The PDK used here is IHP SG13G2 with a modified .lib file: the timing, capacitance and power values were changed, while the .lef, .gds and wire RC files are unchanged. All results below are for the modified .lib, and differ from what the original PDK gives.

`src/rtl/alu_pkg.sv`:
```
// Shared definitions for the pipelined ALU: operation select codes and status flags.
package alu_pkg;

  typedef enum logic [2:0] {
    OP_TFR  = 3'b000,
    OP_ADD  = 3'b001,
    OP_SUBB = 3'b010,
    OP_DEC  = 3'b011,
    OP_AND  = 3'b100,
    OP_OR   = 3'b101,
    OP_XOR  = 3'b110,
    OP_NOT  = 3'b111
  } alu_op_e;

  typedef struct packed {
    logic cout;
    logic zero;
    logic neg;
    logic ovf;
  } alu_flags_t;

  // Ops with the top select bit set are bitwise and never produce carry or overflow
  function automatic logic is_logic_op(input logic [2:0] sel);
    return sel[2];
  endfunction

endpackage

```
`src/rtl/alu_pipe_if.sv`:
```
// Operation/result handshake bundle between the sequencer, alu_pipe and the consumer.
interface alu_pipe_if #(parameter int WIDTH = 8) ();

  logic             i_valid;
  logic             o_ready;
  logic [WIDTH-1:0] i_a;
  logic [WIDTH-1:0] i_b;
  logic [2:0]       i_sel;
  logic             i_Cin;
  logic             i_use_acc;
  logic             o_valid;
  logic             i_ready;
  logic [WIDTH-1:0] o_G;
  logic             o_Cout;
  logic             o_zero;
  logic             o_neg;
  logic             o_ovf;
  logic [WIDTH-1:0] o_acc;

  modport master (
    output i_valid, i_a, i_b, i_sel, i_Cin, i_use_acc, i_ready,
    input  o_ready, o_valid, o_G, o_Cout, o_zero, o_neg, o_ovf, o_acc
  );

  modport slave (
    input  i_valid, i_a, i_b, i_sel, i_Cin, i_use_acc, i_ready,
    output o_ready, o_valid, o_G, o_Cout, o_zero, o_neg, o_ovf, o_acc
  );

endinterface

```
`src/rtl/alu_core.sv`:
```
// Combinational WIDTH-bit ALU: every arithmetic op is A + opb + Cin with opb chosen by select.
module alu_core
  import alu_pkg::*;
#(
  parameter int WIDTH = 8
) (
  input  logic [WIDTH-1:0] a,
  input  logic [WIDTH-1:0] b,
  input  logic [2:0]       sel,
  input  logic             cin,
  output logic [WIDTH-1:0] g,
  output logic             cout,
  output logic             ovf
);

  logic [WIDTH-1:0] opb_s;
  logic [WIDTH-1:0] logic_s;
  logic [WIDTH:0]   sum_s;

  // Second addend for arithmetic ops, bitwise result for logic ops
  always_comb begin
    opb_s   = {WIDTH{1'b0}};
    logic_s = {WIDTH{1'b0}};
    case (alu_op_e'(sel))
      OP_TFR:  opb_s   = {WIDTH{1'b0}};
      OP_ADD:  opb_s   = b;
      OP_SUBB: opb_s   = ~b;
      OP_DEC:  opb_s   = {WIDTH{1'b1}};
      OP_AND:  logic_s = a & b;
      OP_OR:   logic_s = a | b;
      OP_XOR:  logic_s = a ^ b;
      OP_NOT:  logic_s = ~a;
      default: begin
        opb_s   = {WIDTH{1'b0}};
        logic_s = {WIDTH{1'b0}};
      end
    endcase
  end

  assign sum_s = {1'b0, a} + {1'b0, opb_s} + {{WIDTH{1'b0}}, cin};

  // Result mux; overflow compares operand signs against the result sign
  always_comb begin
    g    = {WIDTH{1'b0}};
    cout = 1'b0;
    ovf  = 1'b0;
    if (is_logic_op(sel)) begin
      g    = logic_s;
      cout = 1'b0;
      ovf  = 1'b0;
    end else begin
      g    = sum_s[WIDTH-1:0];
      cout = sum_s[WIDTH];
      ovf  = (a[WIDTH-1] == opb_s[WIDTH-1]) && (sum_s[WIDTH-1] != a[WIDTH-1]);
    end
  end

endmodule

```
`src/rtl/alu_pipe.sv`:
```
// Two-stage valid/ready ALU pipeline: stage 1 holds the operation, stage 2 the registered
// result and flags. The accumulator is read and written at stage-1 advance, so chains need no stall.
module alu_pipe
  import alu_pkg::*;
#(
  parameter int WIDTH = 8
) (
  input logic       i_clk,
  input logic       i_rst,
  alu_pipe_if.slave bus
);

  logic             s1_valid_r;
  logic [WIDTH-1:0] s1_a_r;
  logic [WIDTH-1:0] s1_b_r;
  logic [2:0]       s1_sel_r;
  logic             s1_cin_r;
  logic             s1_use_acc_r;

  logic             s2_valid_r;
  logic [WIDTH-1:0] g_r;
  alu_flags_t       flags_r;
  logic [WIDTH-1:0] acc_r;

  logic             adv2_s;
  logic             accept_s;
  logic [WIDTH-1:0] op_a_s;
  logic [WIDTH-1:0] core_g_s;
  logic             core_cout_s;
  logic             core_ovf_s;

  assign adv2_s      = s1_valid_r && (!s2_valid_r || bus.i_ready);
  assign bus.o_ready = !s1_valid_r || adv2_s;
  assign accept_s    = bus.i_valid && bus.o_ready;
  assign op_a_s      = s1_use_acc_r ? acc_r : s1_a_r;

  alu_core #(.WIDTH(WIDTH)) u_core (
    .a    (op_a_s),
    .b    (s1_b_r),
    .sel  (s1_sel_r),
    .cin  (s1_cin_r),
    .g    (core_g_s),
    .cout (core_cout_s),
    .ovf  (core_ovf_s)
  );

  // Stage 1: capture an accepted operation, empty when it moves on without a replacement
  always_ff @(posedge i_clk) begin
    if (i_rst) begin
      s1_valid_r   <= 1'b0;
      s1_a_r       <= {WIDTH{1'b0}};
      s1_b_r       <= {WIDTH{1'b0}};
      s1_sel_r     <= 3'b000;
      s1_cin_r     <= 1'b0;
      s1_use_acc_r <= 1'b0;
    end else if (accept_s) begin
      s1_valid_r   <= 1'b1;
      s1_a_r       <= bus.i_a;
      s1_b_r       <= bus.i_b;
      s1_sel_r     <= bus.i_sel;
      s1_cin_r     <= bus.i_Cin;
      s1_use_acc_r <= bus.i_use_acc;
    end else if (adv2_s) begin
      s1_valid_r   <= 1'b0;
    end
  end

  // Stage 2 and accumulator: load together on advance, drop valid after an output handshake
  always_ff @(posedge i_clk) begin
    if (i_rst) begin
      s2_valid_r <= 1'b0;
      g_r        <= {WIDTH{1'b0}};
      flags_r    <= '{cout: 1'b0, zero: 1'b0, neg: 1'b0, ovf: 1'b0};
      acc_r      <= {WIDTH{1'b0}};
    end else if (adv2_s) begin
      s2_valid_r <= 1'b1;
      g_r        <= core_g_s;
      flags_r    <= '{cout: core_cout_s,
                      zero: (core_g_s == {WIDTH{1'b0}}),
                      neg:  core_g_s[WIDTH-1],
                      ovf:  core_ovf_s};
      acc_r      <= core_g_s;
    end else if (bus.i_ready) begin
      s2_valid_r <= 1'b0;
    end
  end

  assign bus.o_valid = s2_valid_r;
  assign bus.o_G     = g_r;
  assign bus.o_Cout  = flags_r.cout;
  assign bus.o_zero  = flags_r.zero;
  assign bus.o_neg   = flags_r.neg;
  assign bus.o_ovf   = flags_r.ovf;
  assign bus.o_acc   = acc_r;

endmodule

```
`src/flat_wrapper.sv`:
```
// flat-port wrapper written by rule: the top's interface ports become plain ports
module alu_pipe_flat import alu_pkg::*;
#(
  parameter int WIDTH = 8
)
  (i_clk, i_rst, bus_i_valid, bus_i_a, bus_i_b, bus_i_sel, bus_i_Cin, bus_i_use_acc, bus_i_ready, bus_o_ready, bus_o_valid, bus_o_G, bus_o_Cout, bus_o_zero, bus_o_neg, bus_o_ovf, bus_o_acc);
  alu_pipe_if #(.WIDTH(WIDTH)) bus_i ();
  input logic i_clk;
  input logic i_rst;
  input wire logic [$bits(bus_i.i_valid)-1:0] bus_i_valid;
  input wire logic [$bits(bus_i.i_a)-1:0] bus_i_a;
  input wire logic [$bits(bus_i.i_b)-1:0] bus_i_b;
  input wire logic [$bits(bus_i.i_sel)-1:0] bus_i_sel;
  input wire logic [$bits(bus_i.i_Cin)-1:0] bus_i_Cin;
  input wire logic [$bits(bus_i.i_use_acc)-1:0] bus_i_use_acc;
  input wire logic [$bits(bus_i.i_ready)-1:0] bus_i_ready;
  output wire logic [$bits(bus_i.o_ready)-1:0] bus_o_ready;
  output wire logic [$bits(bus_i.o_valid)-1:0] bus_o_valid;
  output wire logic [$bits(bus_i.o_G)-1:0] bus_o_G;
  output wire logic [$bits(bus_i.o_Cout)-1:0] bus_o_Cout;
  output wire logic [$bits(bus_i.o_zero)-1:0] bus_o_zero;
  output wire logic [$bits(bus_i.o_neg)-1:0] bus_o_neg;
  output wire logic [$bits(bus_i.o_ovf)-1:0] bus_o_ovf;
  output wire logic [$bits(bus_i.o_acc)-1:0] bus_o_acc;
  assign bus_i.i_valid = bus_i_valid;
  assign bus_i.i_a = bus_i_a;
  assign bus_i.i_b = bus_i_b;
  assign bus_i.i_sel = bus_i_sel;
  assign bus_i.i_Cin = bus_i_Cin;
  assign bus_i.i_use_acc = bus_i_use_acc;
  assign bus_i.i_ready = bus_i_ready;
  assign bus_o_ready = bus_i.o_ready;
  assign bus_o_valid = bus_i.o_valid;
  assign bus_o_G = bus_i.o_G;
  assign bus_o_Cout = bus_i.o_Cout;
  assign bus_o_zero = bus_i.o_zero;
  assign bus_o_neg = bus_i.o_neg;
  assign bus_o_ovf = bus_i.o_ovf;
  assign bus_o_acc = bus_i.o_acc;
  alu_pipe #(.WIDTH(WIDTH)) u_core (.i_clk(i_clk), .i_rst(i_rst), .bus(bus_i));
endmodule
```
`config.mk`:
```
export PLATFORM = ihp-sg13g2
export DESIGN_NAME = alu_pipe_flat
export DESIGN_NICKNAME = d
export VERILOG_FILES = /design/src/rtl/alu_pkg.sv /design/src/rtl/alu_pipe_if.sv /design/src/rtl/alu_core.sv /design/src/rtl/alu_pipe.sv /design/src/flat_wrapper.sv
export SDC_FILE = /design/constraint.sdc
export NUM_CORES = 1
export LEC_CHECK = 0
export CAP_MARGIN = 20
export CORE_MARGIN = 20
export CORE_UTILIZATION = 40
export CTS_BUF_LIST = sg13g2_buf_2 sg13g2_buf_4 sg13g2_buf_8
export CTS_CLUSTER_SIZE = 8
export DETAILED_ROUTE_END_ITERATION = 10
export DONT_BUFFER_PORTS = 1
export GPL_ROUTABILITY_DRIVEN = 0
export GPL_TIMING_DRIVEN = 0
export LIB_FILES = /design/modified/sg13g2_stdcell_typ_1p20V_25C.lib
export SYNTH_ARGS = -nofsm -noshare
export SYNTH_HDL_FRONTEND = slang
export SYNTH_SLANG_ARGS = --single-unit
```
`constraint.sdc`:
```
create_clock -name i_clk -period 5.2 [get_ports i_clk]
set_input_delay 1.04 -clock i_clk [delete_from_list [all_inputs] [get_ports i_clk]]
set_output_delay 1.04 -clock i_clk [all_outputs]
set_load 0.01 [all_outputs]
```
`ihp-sg13g2_excerpts/config.mk`:
```
# Excerpt of ihp-sg13g2/config.mk
# A value set with ?= is a default, which the design's own settings replace.
export DONT_USE_CELLS += \
sg13g2_lgcp_1 \
sg13g2_sighold \
sg13g2_slgcp_1 \
sg13g2_dfrbp_2
export MIN_ROUTING_LAYER    ?= Metal2
export MAX_ROUTING_LAYER    ?= Metal5
```
`ihp-sg13g2_excerpts/tech.lef`:
```
# Excerpt of ihp-sg13g2/lef/sg13g2_tech.lef
LAYER Metal2
  TYPE ROUTING ;
  DIRECTION VERTICAL ;
  PITCH 0.48 ;
  WIDTH 0.20 ;
END Metal2
LAYER Metal3
  TYPE ROUTING ;
  DIRECTION HORIZONTAL ;
  PITCH 0.42 ;
  WIDTH 0.20 ;
END Metal3
LAYER Metal4
  TYPE ROUTING ;
  DIRECTION VERTICAL ;
  PITCH 0.48 ;
  WIDTH 0.20 ;
END Metal4
LAYER Metal5
  TYPE ROUTING ;
  DIRECTION HORIZONTAL ;
  PITCH 0.42 ;
  WIDTH 0.20 ;
END Metal5
# Excerpt of ihp-sg13g2/lef/sg13g2_stdcell.lef
SITE CoreSite
  CLASS CORE ;
  SIZE 0.48 BY 3.78 ;
END CoreSite
```
`ihp-sg13g2_excerpts/setRC.tcl`:
```
# Excerpt of ihp-sg13g2/setRC.tcl
# kohm/um and pF/um, for estimates until the routed wires are extracted.
set_layer_rc -layer Metal2 -resistance 2.53519E-03 -capacitance 1.69121E-04
set_layer_rc -layer Metal3 -resistance 1.54329E-03 -capacitance 1.82832E-04
set_layer_rc -layer Metal4 -resistance 6.31424E-04 -capacitance 1.66454E-04
set_layer_rc -layer Metal5 -resistance 6.84051E-04 -capacitance 8.57431E-05
set_wire_rc -signal -resistance 2.07259E-03 -capacitance 1.73072E-04
set_wire_rc -clock -resistance 2.48603E-03 -capacitance 1.44812E-04
```
`ihp-sg13g2_excerpts/modified/cells.lib`:
```
/* modified .lib (not the original values) */
/* Excerpt of the modified library that the flow read. It holds, for a selection of cell families,
   the type with the most instances after synthesis of run 1. Some cells of the worst setup path
   after synthesis of run 1 are included. Some of that path's arcs have their delay table, with only
   the index points near the path's slews and loads. Where several tables fit an arc's edges, the
   slowest sets its delay; tables that set no delay on this path are left out. The other tables are
   samples, cut to their first index points. Other cells, attributes and tables are omitted. */
/* /design/modified/sg13g2_stdcell_typ_1p20V_25C.lib (modified) */
library (sg13g2_stdcell_typ_1p20V_25C) {
  delay_model : table_lookup;
  capacitive_load_unit (1,pf);
  leakage_power_unit : "1pW";
  time_unit : "1ns";
  voltage_unit : "1V";
  input_threshold_pct_fall : 50;
  input_threshold_pct_rise : 50;
  nom_voltage : 1.2;
  output_threshold_pct_fall : 50;
  output_threshold_pct_rise : 50;
  slew_lower_threshold_pct_fall : 20;
  slew_lower_threshold_pct_rise : 20;
  slew_upper_threshold_pct_fall : 80;
  slew_upper_threshold_pct_rise : 80;
  power_lut_template (POWER_7x7ds1) {
    variable_1 : input_transition_time;
    variable_2 : total_output_net_capacitance;
  }
  lu_table_template (TIMING_DELAY_7x7ds1) {
    variable_1 : input_net_transition;
    variable_2 : total_output_net_capacitance;
  }
  power_lut_template (passive_POWER_7x1ds1) {
    variable_1 : input_transition_time;
  }
  cell (sg13g2_a21oi_1) {
    area : 9.072;
    cell_leakage_power : 144.241;
    pin (Y) {
      direction : "output";
      function : "!((A1*A2)+B1)";
      max_capacitance : 0.3;
      internal_power () {
        related_pin : "B1";
        rise_power (POWER_7x7ds1) {
          index_1 ("0.0186, 0.0966");
          index_2 ("0.001, 0.0234");
          values ( \
            "0.00255754, 0.00306783", \
            "0.00248975, 0.00278401" \
          );
        }
      }
    }
    pin (A1) {
      direction : "input";
      capacitance : 0.00253169;
    }
    pin (A2) {
      direction : "input";
      capacitance : 0.00256157;
    }
    pin (B1) {
      direction : "input";
      capacitance : 0.00241776;
    }
  }
  cell (sg13g2_a221oi_1) {
    area : 14.5152;
    pin (Y) {
      direction : "output";
      function : "!((A1*A2)+(B1*B2)+C1)";
      max_capacitance : 0.3;
      timing () {
        related_pin : "B1";
        timing_sense : negative_unate;
        timing_type : combinational;
        when : "(A1 * !A2 * B2 * !C1)";
        cell_rise (TIMING_DELAY_7x7ds1) {
          index_1 ("0.0186, 0.0966, 0.174");
          index_2 ("0.001, 0.0234");
          values ( \
            "0.114523, 0.355478", \
            "0.146526, 0.39114", \
            "0.169903, 0.4223" \
          );
        }
      }
    }
    pin (A1) {
      direction : "input";
      capacitance : 0.0024919;
    }
    pin (A2) {
      direction : "input";
      capacitance : 0.00252207;
    }
    pin (B1) {
      direction : "input";
      capacitance : 0.00245661;
    }
    pin (B2) {
      direction : "input";
      capacitance : 0.0025373;
    }
    pin (C1) {
      direction : "input";
      capacitance : 0.00239896;
    }
  }
  cell (sg13g2_and2_1) {
    area : 9.072;
    cell_leakage_power : 250.45;
    pin (X) {
      direction : "output";
      function : "(A*B)";
      max_capacitance : 0.3;
    }
    pin (A) {
      direction : "input";
      capacitance : 0.00244086;
    }
    pin (B) {
      direction : "input";
      capacitance : 0.00243468;
    }
  }
  cell (sg13g2_and3_1) {
    area : 12.7008;
    pin (X) {
      direction : "output";
      function : "(A*B*C)";
      max_capacitance : 0.3;
      timing () {
        related_pin : "B";
        timing_sense : positive_unate;
        timing_type : combinational;
        cell_fall (TIMING_DELAY_7x7ds1) {
          index_1 ("0.0966, 0.174");
          index_2 ("0.001, 0.0234, 0.039");
          values ( \
            "0.169122, 0.26596, 0.32418", \
            "0.209159, 0.308812, 0.367127" \
          );
        }
      }
    }
    pin (A) {
      direction : "input";
      capacitance : 0.00243429;
    }
    pin (B) {
      direction : "input";
      capacitance : 0.00241383;
    }
    pin (C) {
      direction : "input";
      capacitance : 0.00242158;
    }
  }
  cell (sg13g2_buf_1) {
    area : 7.2576;
    cell_leakage_power : 147.825;
    pin (X) {
      direction : "output";
      function : "A";
      max_capacitance : 0.3;
    }
    pin (A) {
      direction : "input";
      capacitance : 0.00212759;
    }
  }
  cell (sg13g2_buf_8) {
    area : 23.5872;
    pin (X) {
      direction : "output";
      function : "A";
      max_capacitance : 2.4;
      timing () {
        related_pin : "A";
        timing_sense : positive_unate;
        timing_type : combinational;
        cell_fall (TIMING_DELAY_7x7ds1) {
          index_1 ("0.0186, 0.0966");
          index_2 ("0.001, 0.1872, 0.312");
          values ( \
            "0.095822, 0.195448, 0.249739", \
            "0.152301, 0.253766, 0.308148" \
          );
        }
      }
    }
    pin (A) {
      direction : "input";
      capacitance : 0.00805183;
    }
  }
  cell (sg13g2_dfrbpq_1) {
    area : 48.9888;
    cell_leakage_power : 781.089;
    pin (Q) {
      direction : "output";
      function : "IQ";
      max_capacitance : 0.3;
      timing () {
        related_pin : "CLK";
        timing_sense : non_unate;
        timing_type : rising_edge;
        cell_fall (TIMING_DELAY_7x7ds1) {
          index_1 ("0.0186, 0.0966, 0.174");
          index_2 ("0.001, 0.0234");
          values ( \
            "0.277713, 0.376412", \
            "0.345409, 0.444335", \
            "0.390919, 0.489793" \
          );
        }
      }
    }
    pin (CLK) {
      direction : "input";
      capacitance : 0.00290816;
      internal_power () {
        rise_power (passive_POWER_7x1ds1) {
          index_1 ("0.0186, 0.0966");
          values ( \
            "0.0135876, 0.0131124" \
          );
        }
      }
    }
    pin (D) {
      direction : "input";
      capacitance : 0.0014906;
    }
    pin (RESET_B) {
      direction : "input";
      capacitance : 0.00534099;
    }
    ff (IQ,IQN) {
      clear : "RESET_B'";
      clocked_on : "CLK";
      next_state : "D";
    }
  }
  cell (sg13g2_inv_1) {
    area : 5.4432;
    cell_leakage_power : 100.175;
    pin (Y) {
      direction : "output";
      function : "!(A)";
      max_capacitance : 0.3;
      timing () {
        related_pin : "A";
        timing_sense : negative_unate;
        timing_type : combinational;
        cell_rise (TIMING_DELAY_7x7ds1) {
          index_1 ("0.0186, 0.0966, 0.174");
          index_2 ("0.001, 0.0234, 0.039");
          values ( \
            "0.0300245, 0.123949, 0.18708", \
            "0.0581568, 0.185973, 0.251619", \
            "0.0722106, 0.235104, 0.308406" \
          );
        }
      }
    }
    pin (A) {
      direction : "input";
      capacitance : 0.00232263;
    }
  }
  cell (sg13g2_mux2_1) {
    area : 18.144;
    cell_leakage_power : 354.728;
    pin (X) {
      direction : "output";
      function : "(!S*A0)+(S*A1)";
      max_capacitance : 0.3;
    }
    pin (A0) {
      direction : "input";
      capacitance : 0.00228005;
    }
    pin (A1) {
      direction : "input";
      capacitance : 0.00236538;
    }
    pin (S) {
      direction : "input";
      capacitance : 0.00414125;
    }
  }
  cell (sg13g2_mux2_2) {
    area : 19.9584;
    pin (X) {
      direction : "output";
      function : "(!S*A0)+(S*A1)";
      max_capacitance : 0.6;
      timing () {
        related_pin : "S";
        timing_sense : negative_unate;
        timing_type : combinational;
        when : "(A0 * !A1)";
        cell_rise (TIMING_DELAY_7x7ds1) {
          index_1 ("0.0186, 0.0966");
          index_2 ("0.001, 0.0468, 0.078");
          values ( \
            "0.167149, 0.268925, 0.326667", \
            "0.210955, 0.312811, 0.370615" \
          );
        }
      }
    }
    pin (A0) {
      direction : "input";
      capacitance : 0.00227311;
    }
    pin (A1) {
      direction : "input";
      capacitance : 0.00235772;
    }
    pin (S) {
      direction : "input";
      capacitance : 0.00413459;
    }
  }
  cell (sg13g2_nand2_1) {
    area : 7.2576;
    cell_leakage_power : 112.931;
    pin (Y) {
      direction : "output";
      function : "!(A*B)";
      max_capacitance : 0.3;
      internal_power () {
        related_pin : "B";
        rise_power (POWER_7x7ds1) {
          index_1 ("0.0186, 0.0966");
          index_2 ("0.001, 0.0234");
          values ( \
            "0.00304986, 0.00328054", \
            "0.00281134, 0.0030677" \
          );
        }
      }
    }
    pin (A) {
      direction : "input";
      capacitance : 0.00239532;
    }
    pin (B) {
      direction : "input";
      capacitance : 0.00247184;
    }
  }
  cell (sg13g2_nand4_1) {
    area : 10.8864;
    pin (Y) {
      direction : "output";
      function : "!(A*B*C*D)";
      max_capacitance : 0.3;
      timing () {
        related_pin : "D";
        timing_sense : negative_unate;
        timing_type : combinational;
        cell_fall (TIMING_DELAY_7x7ds1) {
          index_1 ("0.0186, 0.0966");
          index_2 ("0.001, 0.0234");
          values ( \
            "0.127753, 0.401771", \
            "0.167543, 0.446577" \
          );
        }
      }
    }
    pin (A) {
      direction : "input";
      capacitance : 0.00238295;
    }
    pin (B) {
      direction : "input";
      capacitance : 0.00249858;
    }
    pin (C) {
      direction : "input";
      capacitance : 0.00251413;
    }
    pin (D) {
      direction : "input";
      capacitance : 0.00248945;
    }
  }
  cell (sg13g2_nor2_1) {
    area : 7.2576;
    cell_leakage_power : 82.9235;
    pin (Y) {
      direction : "output";
      function : "!(A+B)";
      max_capacitance : 0.3;
    }
    pin (A) {
      direction : "input";
      capacitance : 0.00288865;
    }
    pin (B) {
      direction : "input";
      capacitance : 0.00277311;
    }
  }
  cell (sg13g2_nor4_2) {
    area : 21.7728;
    pin (Y) {
      direction : "output";
      function : "!(A+B+C+D)";
      max_capacitance : 0.6;
      timing () {
        related_pin : "A";
        timing_sense : negative_unate;
        timing_type : combinational;
        cell_rise (TIMING_DELAY_7x7ds1) {
          index_1 ("0.0186, 0.0966");
          index_2 ("0.001, 0.0468, 0.078");
          values ( \
            "0.197943, 0.687283, 1.01548", \
            "0.243255, 0.733574, 1.06295" \
          );
        }
      }
    }
    pin (A) {
      direction : "input";
      capacitance : 0.00547094;
    }
    pin (B) {
      direction : "input";
      capacitance : 0.0054313;
    }
    pin (C) {
      direction : "input";
      capacitance : 0.00538846;
    }
    pin (D) {
      direction : "input";
      capacitance : 0.00525727;
    }
  }
  cell (sg13g2_o21ai_1) {
    area : 9.072;
    cell_leakage_power : 145.636;
    pin (Y) {
      direction : "output";
      function : "!((A1+A2)*B1)";
      max_capacitance : 0.3;
      timing () {
        related_pin : "A1";
        timing_sense : negative_unate;
        timing_type : combinational;
        cell_rise (TIMING_DELAY_7x7ds1) {
          index_1 ("0.0186, 0.0966, 0.174");
          index_2 ("0.001, 0.0234");
          values ( \
            "0.0688467, 0.230336", \
            "0.0982087, 0.263713", \
            "0.117301, 0.292278" \
          );
        }
      }
    }
    pin (A1) {
      direction : "input";
      capacitance : 0.00407958;
    }
    pin (A2) {
      direction : "input";
      capacitance : 0.00404213;
    }
    pin (B1) {
      direction : "input";
      capacitance : 0.00388365;
    }
  }
  cell (sg13g2_or2_1) {
    area : 9.072;
    cell_leakage_power : 145.917;
    pin (X) {
      direction : "output";
      function : "(A+B)";
      max_capacitance : 0.3;
      timing () {
        related_pin : "A";
        timing_sense : positive_unate;
        timing_type : combinational;
        cell_rise (TIMING_DELAY_7x7ds1) {
          index_1 ("0.0186, 0.0966, 0.174");
          index_2 ("0.001, 0.0234");
          values ( \
            "0.079477, 0.172501", \
            "0.131878, 0.225639", \
            "0.165671, 0.260658" \
          );
        }
      }
    }
    pin (A) {
      direction : "input";
      capacitance : 0.00214781;
    }
    pin (B) {
      direction : "input";
      capacitance : 0.00199849;
    }
  }
  cell (sg13g2_tiehi) {
    area : 7.2576;
    cell_leakage_power : 82.4539;
    pin (L_HI) {
      direction : "output";
      function : "1";
    }
  }
  cell (sg13g2_xnor2_1) {
    area : 14.5152;
    cell_leakage_power : 346.685;
    pin (Y) {
      direction : "output";
      function : "!(A^B)";
      max_capacitance : 0.3;
      timing () {
        related_pin : "B";
        timing_sense : positive_unate;
        timing_type : combinational;
        when : "A";
        cell_fall (TIMING_DELAY_7x7ds1) {
          index_1 ("0.0186, 0.0966, 0.174");
          index_2 ("0.001, 0.0234, 0.039");
          values ( \
            "0.0712205, 0.161558, 0.224544", \
            "0.102918, 0.195645, 0.258848", \
            "0.123501, 0.217372, 0.280554" \
          );
        }
      }
    }
    pin (A) {
      direction : "input";
      capacitance : 0.0062964;
    }
    pin (B) {
      direction : "input";
      capacitance : 0.00569891;
    }
  }
}
```
The following results are with the modified .lib, not the original.
# Yosys cells after proc, flatten, opt, wreduce, memory -nomap -nowiden
# Index checks and enable logic that the tools add are counted.
[word_totals]
in_bits = 25
elab_cells = 48
regBits = 35
[op_classes]
mux = 10
add_sub_neg = 2
n_eq_ne = 9
reduce_logical = 10
bitwise = 5
[ops]
columns = ["op", "count"]
rows = [
  ["$pmux 8 s4", 1],
  ["$pmux 8 s3", 1],
  ["$mux 8", 2],
  ["$not 8->8", 2],
  ["$eq 3x3->1 const B", 4],
  ["$add 8x8->9", 1],
  ["$add 9x1->9", 1],
  ["$and 8x8->8", 1],
  ["$logic_not 8->1", 1],
  ["$or 8x8->8", 1],
  ["$xor 8x8->8", 1],
  ["$eq 3x2->1 const B", 2],
  ["$mux 1", 6],
  ["$reduce_bool 2->1", 2],
  ["$eq 3x1->1 const B", 1],
  ["$logic_and 1x1->1", 3],
  ["$logic_not 1->1", 2],
  ["$logic_or 1x1->1", 2],
  ["$eq 1x1->1", 1],
  ["$ne 1x1->1", 1],
]

# Logic depth before layout (Yosys ltp)
# Gate-level depths: netlist of run 1.
[logic_depth]
depth_word = 7
mapped_depth = 12
mapped_depth_nobuf = 10

# By module
# A second synthesis of run 1 with hierarchy kept.
[unflattened]
hier_cells = 384
area_unflattened_um2 = 5236.2
[modules_own_cells]
columns = ["module", "n_inst", "cells_each", "seq_area_each_um2", "area_per_inst_um2"]
rows = [
  ["alu_pipe", 1, 172, 1665.6, 3180.6],
  ["alu_core", 1, 212, 0.0, 2055.6],
]

# Least setup slack after synthesis of run 1
# OpenSTA, ideal clock, no wires.
[synth_timing]
path_kind = "reg2reg"
from = "reg u_core.s1_use_acc_r"
to = "reg u_core.flags_r, in the netlist u_core.bus.o_zero"
period_less_slack_ns = 2.670
path_slack_ns = 2.530
t_required_ns = 4.985
path_buffers = 2
t_arrival_ns = 2.455
setup_time_ns = 0.215
stages_incl_launch_ff = 13
cell_sequence = "dfrbpq_1 buf_8 mux2_2 buf_8 nor2_2 nor4_2 nand3b_1 and3_1 xnor2_1 mux2_1 nand4_1 a221oi_1 a21o_1"
[synth_via]
elab_chain_cells = 5
word_cells_on_any_way = 10
classes_between = "add/sub: 2; mux: 3; bitwise: 4; reduce/logical: 1"
[synth_rtl]
columns = ["element", "line_no", "text"]
rows = [
  ["from (decl)", "alu_pipe.sv:18", "logic s1_use_acc_r;"],
  ["from (signal assigned)", "alu_pipe.sv:62", "s1_use_acc_r <= bus.i_use_acc;"],
  ["$mux 8 *", "alu_pipe.sv:35", "assign op_a_s = s1_use_acc_r ? acc_r : s1_a_r;"],
  ["$add 8x8->9, or another cell as far along", "alu_core.sv:40", "assign sum_s = {1'b0, a} + {1'b0, opb_s} + {{WIDTH{1'b0}}, cin};"],
  ["$add 9x1->9 / $pmux 8 s4 (equally long branches)", "alu_core.sv:40, alu_core.sv:24", ""],
  ["$mux 8 *", "alu_core.sv:47", "if (is_logic_op(sel)) begin"],
  ["$logic_not 8->1 *", "alu_pipe.sv:79", "zero: (core_g_s == {WIDTH{1'b0}}),"],
  ["to (signal assigned)", "alu_pipe.sv:73", "flags_r <= '{cout: 1'b0, zero: 1'b0, neg: 1'b0, ovf: 1'b0};"],
  ["to (signal assigned)", "alu_pipe.sv:78", "flags_r <= '{cout: core_cout_s,"],
  ["to (decl)", "alu_pipe.sv:22", "alu_flags_t flags_r;"],
]
# Every way passes the cells marked *; elsewhere a longest branch is shown, timed or not.
# A chain may end at the register's enable or synchronous reset.

# Worst setup path in the final report of run 1
[layout_timing]
from = "reg u_core.s1_sel_r[1]"
to = "reg u_core.flags_r, in the netlist u_core.bus.o_zero"
[layout_via]
elab_chain_cells = 6
word_cells_on_any_way = 13
classes_between = "add/sub: 2; eq/ne: 7; mux: 3; reduce/logical: 1"
[layout_rtl]
columns = ["element", "line_no", "text"]
rows = [
  ["from (decl)", "alu_pipe.sv:16", "logic [2:0] s1_sel_r;"],
  ["from (signal assigned)", "alu_pipe.sv:60", "s1_sel_r <= bus.i_sel;"],
  ["$eq 3x2->1 / $eq 3x1->1 (equally long branches)", "alu_core.sv:24", "case (alu_op_e'(sel))"],
  ["$pmux 8 s3", "alu_core.sv:24", ""],
  ["$add 8x8->9", "alu_core.sv:40", ""],
  ["$add 9x1->9", "alu_core.sv:40", ""],
  ["$mux 8 *", "alu_core.sv:47", ""],
  ["$logic_not 8->1 *", "alu_pipe.sv:79", ""],
]
# Marks and branches as above.

# Use of the excerpt's cells after synthesis of run 1
[synth_cell_usage]
columns = ["cell_type", "count", "area_um2"]
rows = [
  ["nand2_1", 74, 537.1],
  ["a21oi_1", 56, 508.0],
  ["o21ai_1", 35, 317.5],
  ["dfrbpq_1", 34, 1665.6],
  ["nor2_1", 34, 246.8],
  ["buf_1", 31, 225.0],
  ["mux2_1", 15, 272.2],
  ["xnor2_1", 8, 116.1],
  ["inv_1", 8, 43.5],
  ["a221oi_1", 7, 101.6],
  ["and2_1", 7, 63.5],
  ["or2_1", 7, 63.5],
  ["buf_8", 4, 94.3],
  ["and3_1", 4, 50.8],
  ["mux2_2", 3, 59.9],
  ["nor4_2", 2, 43.5],
  ["nand4_1", 1, 10.9],
  ["tiehi", 1, 7.3],
  ["other types (14)", 61, 656.5],
  ["all cells", 392, 5083.7],
]

# Cell delays on the worst setup path before layout of run 1
# OpenSTA, ideal clock, no wires.
[synth_path_start]
path_kind = "reg2reg"
launch_clock_arrival_ns = 0.0000
[synth_arcs]
columns = ["cell_type", "pins", "edge_in_out", "input_slew_ns", "load_pF", "cell_delay_ns"]
rows = [
  ["dfrbpq_1", "CLK -> Q", "rise -> fall", 0.0000, 0.0079, 0.2920],
  ["buf_8", "A -> X", "fall -> fall", 0.0618, 0.0279, 0.1416],
  ["mux2_2", "S -> X", "fall -> rise", 0.0416, 0.0082, 0.1960],
  ["buf_8", "A -> X", "rise -> rise", 0.0583, 0.0247, 0.1284],
  ["nor2_2", "A -> Y", "rise -> fall", 0.0419, 0.0117, 0.0828],
  ["nor4_2", "A -> Y", "fall -> rise", 0.0668, 0.0080, 0.3007],
  ["nand3b_1", "B -> Y", "rise -> fall", 0.2410, 0.0072, 0.2397],
  ["and3_1", "B -> X", "fall -> fall", 0.1714, 0.0104, 0.2494],
  ["xnor2_1", "B -> Y", "fall -> fall", 0.0768, 0.0107, 0.1347],
  ["mux2_1", "S -> X", "fall -> rise", 0.0987, 0.0026, 0.2022],
  ["nand4_1", "D -> Y", "rise -> fall", 0.0451, 0.0025, 0.1593],
  ["a221oi_1", "B1 -> Y", "fall -> rise", 0.1389, 0.0024, 0.1748],
  ["a21o_1", "A2 -> X", "rise -> rise", 0.1222, 0.0015, 0.1530],
]
[synth_path_end]
t_arrival_ns = 2.4546
t_required_ns = 4.9848
path_slack_ns = 2.5301

The following results are with the modified .lib, not the original.
==> qor.yml, run 1 <==
finish:
  nets: 484
  diodes: 0
  fillers: 774
  multi_input_area_um2: 3020
  drive_above_1_share_pct: 6.05
  area_growth_pct: 12.3
  final-seq-area_um2: 1670
routing:
  ant_nets: 0
  drt_iter0_drc: 150
  drt_wl_total_mm: 12.0
  drc: 0
  wl_per_cell_um: 25.9
  num_vias: 2906
  first_pass_iters: 4
  vias_per_cell: 6.28
timing:
  min_period_ps: 3460
  hold-worst-slack_ps: 534
  setup_violations: 0
  clock.fmax_mhz: 289
  rsz0062_at_grt: "false"
  fin_setup_tns_ps: 0
  skew_ps: 8.91
  finalMaxSlewViolations: 0
  tightest_slew_ps: 431
  fin_crit_sh_pct: 66.5
  drv_fanout: 0
  finalHoldViolations: 0
  slew_headroom_pct: 82.8
hold_path:
  whs_endpoint: "u_core.s1_a_r[1]$_SDFFE_PP0P_"
  hold_path.startpoint: "u_core.s1_a_r[1]$_SDFFE_PP0P_"
  hold_path_depth: 2
  min-delay-path-class: "flip-flop to flip-flop"
clock_network:
  htreeDepth: 3
  cts-resized-gates: 0
  postCtsSetupRepairBufs: 0
  hold_buffers: 0
  cts_tree: "built"
  cts_buffers: 9
  cts_num_sinks: 34
  cts.clk_slew.worst_paths_ps: 70
  clk_latency_ps: 360
  clock_path_buffers: 2
  clock-root-buffer: "buf_4"
die:
  die_h_um: 153
  nWellTaps: 0
  io_pins: 47
  placeableCoreArea_um2: 12300
  start_util_pct: 41.3
  die_area_um2: 23300
  die-width_um: 153
  core.rowCount: 29
pwr:
  vdd_ir_drop_max_v: 0.00129
  p_leak_nw: 611
  power_density_nw_per_um2: 134
global_route:
  grt_start_max_net_pins: 9
  globalRoute.totalOverflow: 0
  antenna_found_initial: 0
  grt_pass1_vias: 2886
  grt_usage_pct: 7.08
  grt_pass1_wl_mm: 18.9
setup_path:
  crit_path_end_kind: "flip-flop"
  arrival_ps: 3610
  rr_worst_depth: 12
  crit_type: "flip-flop to flip-flop"
  reg2reg_slack_ps: 1740
  critPathLaunchType: "flip-flop"
  critPathMaxFanout: 8
  r2r_end: "u_core.bus.o_zero$_SDFFE_PP0P_"
  r2r_start: "u_core.s1_sel_r[1]$_SDFFE_PP0P_"
  required_ps: 5360
placement:
  dp_hpwl_mm: 9.91
  io_buffer_count: 0
synth:
  syn-mean-instance-area_um2: 13.0
  synth_seq_cells: 34
  synth.most_common_cell: "nand2_1"
  synth_top_area_cell: "dfrbpq_1"
  synth_top_area_share_pct: 32.8
  synth.area.top_cells: "dfrbpq_1 (33%), nand2_1 (11%), a21oi_1 (10%), o21ai_1 (6.2%), mux2_1 (5.4%)"
  yosysSeqAreaShare_pct: 32.8
  ys.flop_type: "dfrbpq_1"
  synth.distinct_cells: 32
  postSynthCellCount: 392
  ys_top_cells_by_count: "nand2_1 (74), a21oi_1 (56), o21ai_1 (35)"
  synthesis.area_um2: 5080
  ys_warn_count: 1
status:
  outcome: "completed"
job:
  cap_violations: 0
## stage by stage
stage	worst slack, ps	instance area (um^2)	cells	utilization, %	power [mW]
global placement	2140	5320	425	43.2	0.585
global route	1440	5710	463	46.4	0.796
finish	1740	5710	463	46.4	0.767
floorplan	2530	5320	425	-	0.561
CTS	1810	5710	463	46.4	0.769
detailed placement	1880	5490	448	44.6	0.592
## worst max path at each step
stage	from	to	slack (ps)	cells past startpoint
CTS	u_core.s1_sel_r[1]$_SDFFE_PP0P_	u_core.bus.o_zero$_SDFFE_PP0P_	1810	12
global route	u_core.s1_sel_r[1]$_SDFFE_PP0P_	u_core.bus.o_zero$_SDFFE_PP0P_	1440	12
finish	u_core.s1_sel_r[1]$_SDFFE_PP0P_	u_core.bus.o_zero$_SDFFE_PP0P_	1740	12
global placement	u_core.s1_b_r[0]$_SDFFE_PP0P_	u_core.bus.o_zero$_SDFFE_PP0P_	2140	11
floorplan	u_core.s1_use_acc_r$_SDFFE_PP0P_	u_core.bus.o_zero$_SDFFE_PP0P_	2530	12
detailed placement	u_core.s1_sel_r[1]$_SDFFE_PP0P_	u_core.bus.o_zero$_SDFFE_PP0P_	1880	12
## logic make-up (layout without fill, tap and decap cells)
| logic type | after synthesis | count (layout) | synth area share [%] |
|---|---|---|---|
| buf+inv | 45 | 83 | 7.60 |
| xor+xnor | 8 | 8 | 2.28 |
| compound gates | 117 | 117 | 22.7 |
| mux | 18 | 18 | 6.53 |
| flops | 34 | 34 | 32.8 |
| simple gates | 169 | 169 | 27.9 |
| other cells | 1 | 34 | 0.143 |
## metal layers
layer	wire (um)	global-route usage (%)	vias to the layer above
Metal5	0	0	-
Metal3	5170	11.0	119
Metal2	6040	18.1	1310
Metal1	-	-	1477
Metal4	793	0	0
## flip-flops by register name (all words and copies together) (netlist names)
signal	count
u_core.s1_cin_r	1
u_core.s1_use_acc_r	1
u_core.bus.o_ovf	1
u_core.bus.o_zero	1
u_core.s1_b_r	8
u_core.s1_valid_r	1
u_core.bus.o_acc	7
u_core.bus.o_Cout	1
u_core.bus.o_valid	1
u_core.s1_sel_r	3
u_core.bus.o_neg	1
u_core.s1_a_r	8
## cells in the final DEF (no fill, tap or decap), types with 7 or more instances in the layout
master and instances:
a21o_1 12, nand2b_1 7, a221oi_1 7, and2_1 7
a22oi_1 7, o21ai_1 35, a21oi_1 56, xnor2_1 8
buf_4 16, dfrbpq_1 34, nand3_1 10, or2_1 7
nand2_1 74, inv_1 8, nor2_1 34, mux2_1 15
buf_1 54, tiehi 34
## where the power goes
group	total [mW]	switching, mW	internal [mW]
registers	0.461	0.0105	0.451
logic	0.124	0.0637	0.0602
clock network	0.182	0.0677	0.113
## cell type report
type,count,share of cell area (%)
Multi-Input combinational cell,312,53.0
Inverter,8,0.763
Buffer,37,6.01
Tie cell,34,4.32
Sequential cell,34,29.2
Clock buffer,15,3.81
Timing Repair Buffer,23,2.92
## worst max-delay path, stage by stage (launching register included)
cell	delay [ps]
dfrbpq_1	370
buf_4	180
buf_1	250
mux2_1	280
nor2_1	180
nor4_2	390
nand3b_1	320
and3_1	310
xnor2_1	160
mux2_1	220
nand4_1	200
a221oi_1	210
a21o_1	170
Note: power is estimated with default switching activity, not from simulation.
==> run 2: changes to the inputs <==
Settings changed: ABC_AREA set to 1.
Clock period 5.2 ns to 3.45 ns, I/O delays scaled along.
The following results are with the modified .lib, not the original.
==> run 2 against run 1 <==
- die area decreased by 15%
- worst setup slack got worse by 1400 ps
- routed wire length decreased by 31%
- count of clock-buffer cells in the layout unchanged
- final cell count decreased by 21%
- first-iteration DRC count decreased by 31%
- critical endpoint unchanged
- largest power group unchanged
- highest routed layer unchanged
==> qor.yml, run 2 <==
die:
  placeableCoreArea_um2: 9480  # was 12,300 um^2
  nWellTaps: 0  # unchanged
  io_pins: 47  # unchanged
  die-width_um: 141  # was 153 um
  die_h_um: 141  # was 153 um
  die_area_um2: 19800  # was 23,300 um^2
  core.rowCount: 25  # was 29
  start_util_pct: 42.7  # was 41.3%
pwr:
  p_int_uw: 944  # was 625 uW
  vdd_ir_drop_max_v: 0.00188  # was 0.00129 V
  p_comb_share_pct: 15.9  # was 16.2%
  power_mw: 1.17  # was 767 uW
  p_seq_share_pct: 60.6  # was 60.2%
  clkPwrFrac_pct: 23.5  # was 23.7%
  p_leak_nw: 461  # was 611 nW
  power_density_nw_per_um2: 254  # was 134 nW/um^2
  p_sw_uw: 229  # was 142 uW
  swShare_pct: 19.5  # was 18.5%
synth:
  synth_seq_cells: 34  # unchanged
  muxShareOfSynthArea_pct: 0.448  # was 6.53%
  ys.flop_type: "dfrbpq_1"  # unchanged
  synth.area.top_cells: "dfrbpq_1 (41%), a21oi_1 (14%), o21ai_1 (12%), inv_1 (6.3%), nand2_1 (4.7%)"  # was dfrbpq_1 (33%), nand2_1 (11%), a21oi_1 (10%), o21ai_1 (6.2%), mux2_1 (5.4%)
  ys_top_cells_by_count: "a21oi_1 (61), o21ai_1 (53), inv_1 (47)"  # was nand2_1 (74), a21oi_1 (56), o21ai_1 (35)
  yosysSeqAreaShare_pct: 41.1  # was 32.8%
  synth.most_common_cell: "a21oi_1"  # was nand2_1
  synth_comb_area_leader: "compound AO/OA/AOI/OAI gates"  # was simple AND/OR/NAND/NOR gates
  synth.distinct_cells: 25  # was 32
  synth_top_area_cell: "dfrbpq_1"  # unchanged
  ys_warn_count: 1  # unchanged
  syn-mean-instance-area_um2: 13.3  # was 13.0 um^2
  synth_compound_area_share_pct: 30.0  # was 22.7%
  synthesis.area_um2: 4050  # was 5080 um^2
  synthXorXnorAreaFrac_pct: 5.02  # was 2.28%
  synth-simple-area-share_pct: 10.9  # was 27.9%
  postSynthCellCount: 305  # was 392
  synth_top_area_share_pct: 41.1  # was 32.8%
finish:
  fillers: 569  # was 774
  final_core_util_pct: 48.6  # was 46.4%
  drive_above_1_share_pct: 8.99  # was 6.05%
  nets: 388  # was 484
  mostFrequentLayoutCell: "a21oi_1"  # was nand2_1
  diodes: 0  # unchanged
  area_growth_pct: 13.8  # was 12.3%
  final_cell_mix: "a21oi_1 (61), o21ai_1 (53), inv_1 (47), dfrbpq_1 (34), tiehi (34)"  # was nand2_1 (74), a21oi_1 (56), buf_1 (54), o21ai_1 (35)
routing:
  vias_per_cell: 5.56  # was 6.28
  drt_wl_total_mm: 8.32  # was 12.0 mm
  ant_nets: 0  # unchanged
  num_vias: 2041  # was 2,906
  drt_iter0_drc: 104  # was 150
  wl_per_cell_um: 22.7  # was 25.9 um
  drc: 0  # unchanged
  first_pass_iters: 4  # unchanged
global_route:
  grt_pass1_wl_mm: 13.2  # was 18.9 mm
  grt_pass1_vias: 2107  # was 2,886
  antenna_found_initial: 0  # unchanged
  globalRoute.totalOverflow: 0  # unchanged
  grt_usage_pct: 6.13  # was 7.08%
  grt_start_max_net_pins: 9  # unchanged
setup_path:
  crit_type: "flip-flop to flip-flop"  # unchanged
  arrival_ps: 3300  # was 3610 ps
  required_ps: 3600  # was 5360 ps
  critPathMaxFanout: 8  # unchanged
  critPathLaunchType: "flip-flop"  # unchanged
  crit_path_end_kind: "flip-flop"  # unchanged
placement:
  pre_cts_ws_ps: 376  # was 1880 ps
  dp_hpwl_mm: 6.71  # was 9.91 mm
  io_buffer_count: 0  # unchanged
timing:
  setup_violations: 0  # unchanged
  drv_fanout: 0  # unchanged
  min_period_ps: 3140  # was 3460 ps
  hold-worst-slack_ps: 366  # was 534 ps
  finalHoldViolations: 0  # unchanged
  tightest_slew_ps: 495  # was 431 ps
  finalMaxSlewViolations: 0  # unchanged
  fin_ws_ps: 308  # was 1740 ps
  clock.fmax_mhz: 318  # was 289 MHz
  slew_headroom_pct: 80.3  # was 82.8%
  fin_crit_sh_pct: 91.1  # was 66.5%
  skew_ps: 17.4  # was 8.91 ps
  rsz0062_at_grt: "false"  # unchanged
  fin_setup_tns_ps: 0  # unchanged
clock_network:
  clock_path_buffers: 2  # unchanged
  cts_tree: "built"  # unchanged
  cts.clk_slew.worst_paths_ps: 80  # was 70 ps
  postCtsSetupRepairBufs: 0  # unchanged
  clk_latency_ps: 380  # was 360 ps
  clock-root-buffer: "buf_4"  # unchanged
  cts_num_sinks: 34  # unchanged
  cts-resized-gates: 0  # unchanged
  cts_buffers: 9  # unchanged
  hold_buffers: 0  # unchanged
  htreeDepth: 3  # unchanged
status:
  outcome: "completed"  # unchanged
hold_path:
  min-delay-path-class: "input pin to flip-flop"  # was flip-flop to flip-flop
job:
  cap_violations: 0  # unchanged
run 2: cell count changes in the layout (fill, tap and decap cells not counted), moves of 14 or more:
cell | before | now
nand2_1 | 74 | 26
inv_1 | 8 | 47
nor2_1 | 34 | 9
buf_1 | 54 | 32
o21ai_1 | 35 | 53
mux2_1 | 15 | 1
run 2: cell families after synthesis:
group                     after synthesis
AOI/OAI and AO/OA                     127
buffers and inverters                  73
and+or+nand+nor                        55
DFF                                    34
xor gates and xnor gates               14
muxes                                   1
other                                   1
run 2: final cells by class:
class / instances / area (um^2) / share of cell area (%)
buffer: 24 / 225 / 4.88
clock buffer: 15 / 218 / 4.72
multi-input combinational: 197 / 1880 / 40.8
sequential: 34 / 1670 / 36.1
tie: 34 / 247 / 5.35
inverter: 49 / 274 / 5.94
timing repair buffer: 14 / 102 / 2.20
run 2: metal layers:
metal / vias up / routed length (um) / GRT usage (%)
Metal4: 0 / 208 / 0.143
Metal3: 33 / 3770 / 10.0
Metal2: 901 / 4350 / 14.9
Metal5: - / 0 / 0
Metal1: 1107 / - / -
run 2: power by group through the flow:
stage,Clock [mW],Sequential [mW],Combinational (mW)
3_3_place_gp,0,0.723,0.176
5_1_grt,0.300,0.713,0.208
4_1_cts,0.283,0.712,0.186
2_1_floorplan,0,0.717,0.149
6_report,0.275,0.711,0.186
3_5_place_dp,0,0.724,0.185
run 2: worst paths after layout:
kind / start / endpoint / slack [ps] / cells past startpoint
worst min-delay path: i_rst / u_core.bus.o_Cout$_SDFFE_PP0P_ / 370 / 1
worst max register to register: u_core.s1_sel_r[1]$_SDFFE_PP0P_ / u_core.bus.o_zero$_SDFFE_PP0P_ / 310 / 20
worst max-delay path: u_core.s1_sel_r[1]$_SDFFE_PP0P_ / u_core.bus.o_zero$_SDFFE_PP0P_ / 310 / 20
worst min register to register: u_core.s1_a_r[2]$_SDFFE_PP0P_ / u_core.s1_a_r[2]$_SDFFE_PP0P_ / 550 / 2
run 2: critical path, cell delays in order, from the launching register on:
cell and delay (ps):
dfrbpq_1 360, buf_8 140, buf_1 290, nor2_2 350
inv_1 160, o21ai_1 240, a221oi_1 240, o21ai_1 100
a21oi_2 100, nand2_1 90, inv_1 60, nand3_1 120
inv_1 80, nand2_1 80, inv_1 60, nand2_1 70
inv_1 60, nand2_1 80, inv_1 60, nand2_1 100
a21oi_1 90
run 2: stage by stage:
step	instances	area (um^2)
finish	367	4610
CTS	367	4610
floorplan	338	4290
global placement	338	4290
global route	367	4610
detailed placement	352	4390
==> run 3: changes to the inputs <==
Settings changed: CTS_BUF_LIST sg13g2_buf_2 sg13g2_buf_4 sg13g2_buf_8 to sg13g2_buf_8.
Clock period 3.45 ns to 3 ns, I/O delays scaled along.
The following results are with the modified .lib, not the original.
==> run 3 against run 2 <==
- die area unchanged
- power up 21%
- core utilization up 0.78 points
- worst setup slack worse by 93 ps
- global-route usage about the same
- final area up 1.6%
- clock power up 38%
- worst hold slack better by 18 ps
- combinational power up 17%
==> qor.yml, run 3 (synthesis results as in run 2) <==
timing:
  min_period_ps: 2790  # was 3140 ps
  drv_fanout: 0  # unchanged
  finalHoldViolations: 0  # unchanged
  setup_violations: 0  # unchanged
  clock.fmax_mhz: 359  # was 318 MHz
  hold-worst-slack_ps: 383  # was 366 ps
  slew_headroom_pct: 85.2  # was 80.3%
  finalMaxSlewViolations: 0  # unchanged
  fin_crit_sh_pct: 92.8  # was 91.1%
  fin_ws_ps: 215  # was 308 ps
  tightest_slew_ps: 372  # was 495 ps
  skew_ps: 7.33  # was 17.4 ps
routing:
  drt_wl_total_mm: 8.37  # was 8.32 mm
  ant_nets: 0  # unchanged
  wl_metal2_mm: 4.35  # about the same
  vias_per_cell: 5.56  # about the same
  drc: 0  # unchanged
  dr_wl_metal4_um: 213  # was 208 um
  first_pass_iters: 4  # unchanged
  wl_per_cell_um: 22.5  # was 22.7 um
  num_vias: 2064  # was 2,041
  drt_iter0_drc: 72  # was 104
  routed-wl-metal3_mm: 3.80  # was 3.77 mm
setup_path:
  crit_path_end_kind: "flip-flop"  # unchanged
  critical_path.endpoint: "u_core.bus.o_zero$_SDFFE_PP0P_"  # unchanged
  r2r_start: "u_core.s1_sel_r[1]$_SDFFE_PP0P_"  # unchanged
  crit_type: "flip-flop to flip-flop"  # unchanged
  critPathLaunch: "u_core.s1_sel_r[1]$_SDFFE_PP0P_"  # unchanged
  required_ps: 3060  # was 3600 ps
  reg2reg_slack_ps: 210  # was 310 ps
  r2r_end: "u_core.bus.o_zero$_SDFFE_PP0P_"  # unchanged
  arrival_ps: 2850  # was 3300 ps
  critPathMaxFanout: 8  # unchanged
  critPathLaunchType: "flip-flop"  # unchanged
  rr_worst_depth: 17  # was 20
finish:
  area_growth_pct: 15.6  # was 13.8%
  final-seq-area_um2: 1670  # unchanged
  fillers: 568  # was 569
  multi_input_area_um2: 1880  # about the same
  drive_above_1_share_pct: 8.89  # was 8.99%
  mostFrequentLayoutCell: "a21oi_1"  # unchanged
  nets: 392  # was 388
  fin_area_um2: 4680  # was 4610 um^2
  diodes: 0  # unchanged
  final_cell_mix: "a21oi_1 (61), inv_1 (53), o21ai_1 (53), dfrbpq_1 (34), tiehi (34)"  # was a21oi_1 (61), o21ai_1 (53), inv_1 (47), dfrbpq_1 (34), tiehi (34)
placement:
  postPlaceCellArea_um2: 4390  # unchanged
  pre_cts_ws_ps: -73.8  # was 376 ps
  dp_hpwl_mm: 6.71  # unchanged
  io_buffer_count: 0  # unchanged
clock_network:
  clock_path_buffers: 2  # unchanged
  cts_buffers: 9  # unchanged
  cts_tree: "built"  # unchanged
  clock-root-buffer: "buf_8"  # was buf_4
  hold_buffers: 0  # unchanged
  clk_latency_ps: 290  # was 380 ps
  htreeDepth: 3  # unchanged
  cts.clk_slew.worst_paths_ps: 50  # was 80 ps
  cts_num_sinks: 34  # unchanged
pwr:
  p_sw_uw: 278  # was 229 uW
  vdd_ir_drop_max_v: 0.00265  # was 0.00188 V
  p_comb_share_pct: 15.4  # was 15.9%
  p_int_mw: 1.14  # was 944 uW
  p_seq_share_pct: 57.9  # was 60.6%
  p_leak_nw: 456  # was 461 nW
  clkPwrFrac_pct: 26.7  # was 23.5%
  power_density_nw_per_um2: 303  # was 254 nW/um^2
  swShare_pct: 19.6  # was 19.5%
die:
  die_area_um2: 19800  # unchanged
  die-width_um: 141  # unchanged
  die_h_um: 141  # unchanged
  io_pins: 47  # unchanged
  start_util_pct: 42.7  # unchanged
  placeableCoreArea_um2: 9480  # unchanged
  core.rowCount: 25  # unchanged
  nWellTaps: 0  # unchanged
job:
  cap_violations: 0  # unchanged
global_route:
  globalRoute.totalOverflow: 0  # unchanged
  grt_start_max_net_pins: 9  # unchanged
  antenna_found_initial: 0  # unchanged
  grt_pass1_wl_mm: 13.2  # unchanged
  grt_usage_pct: 6.17  # was 6.13%
  grt_pass1_vias: 2100  # was 2,107
status:
  outcome: "completed"  # unchanged
hold_path:
  min-delay-path-class: "input pin to flip-flop"  # unchanged
[run 3: worst min-delay path by stage]
stage	start	endpoint	slack, ps	depth (start not counted)
detailed placement	u_core.s1_a_r[2]$_SDFFE_PP0P_	u_core.s1_a_r[2]$_SDFFE_PP0P_	520	2
global route	i_rst	u_core.bus.o_zero$_SDFFE_PP0P_	360	1
CTS	i_rst	u_core.bus.o_Cout$_SDFFE_PP0P_	370	1
floorplan	u_core.s1_a_r[2]$_SDFFE_PP0P_	u_core.s1_a_r[2]$_SDFFE_PP0P_	490	2
global placement	u_core.s1_a_r[0]$_SDFFE_PP0P_	u_core.s1_a_r[0]$_SDFFE_PP0P_	530	2
finish	i_rst	u_core.bus.o_Cout$_SDFFE_PP0P_	380	1
[run 3: power by group through the flow]
stage	combinational, mW	clock, mW	sequential, mW
2_1_floorplan	0.172	0	0.824
3_5_place_dp	0.212	0	0.832
6_report	0.218	0.379	0.822
4_1_cts	0.214	0.387	0.823
3_3_place_gp	0.202	0	0.832
5_1_grt	0.244	0.407	0.825
[run 3: final cells by class]
class,instances,share of cell area [%]
clock buffers,9,4.53
plain buffers,24,4.80
multi-input cells,197,40.2
inverters,49,5.85
flip-flops and latches,34,35.6
clock inverters,6,0.697
tie cells,34,5.27
repair buffers,18,3.10
[run 3: metrics by stage]
stage | setup TNS, ps | instances | power (mW) | utilization (%)
6_report | 0 | 371 | 1.42 | 49.4
5_1_grt | -14.1 | 371 | 1.48 | 49.4
2_1_floorplan | 0 | 338 | 0.996 | -
4_1_cts | 0 | 368 | 1.42 | 49.0
3_3_place_gp | 0 | 338 | 1.03 | 45.3
3_5_place_dp | -73.8 | 352 | 1.04 | 46.3
[run 3: worst max-delay path, stage by stage, from the launching register on]
cell,delay [ps]
dfrbpq_1,340
buf_8,140
buf_4,180
inv_1,120
nand2_1,110
nand3_1,190
o21ai_1,120
a21oi_2,130
o21ai_1,190
a21oi_2,140
o21ai_1,190
a21oi_2,130
xnor2_1,110
a21oi_1,120
nand2_1,100
inv_1,60
nand2_1,90
a21oi_1,90
[run 3: timing repair]
action	4_1_cts	5_1_grt
setup endpoints to repair	1	3
setup buffers	1	3
pin swaps	2	3
gates resized for setup	1	6
[run 3: per-layer routing]
layer   vias up  GRT usage (%)  part of all wire, %
Metal1     1115              -                    -
Metal2      922           15.1                   52
Metal3       27           10.0                   45
Metal4        0          0.143                  2.5
Metal5        -              0                    0
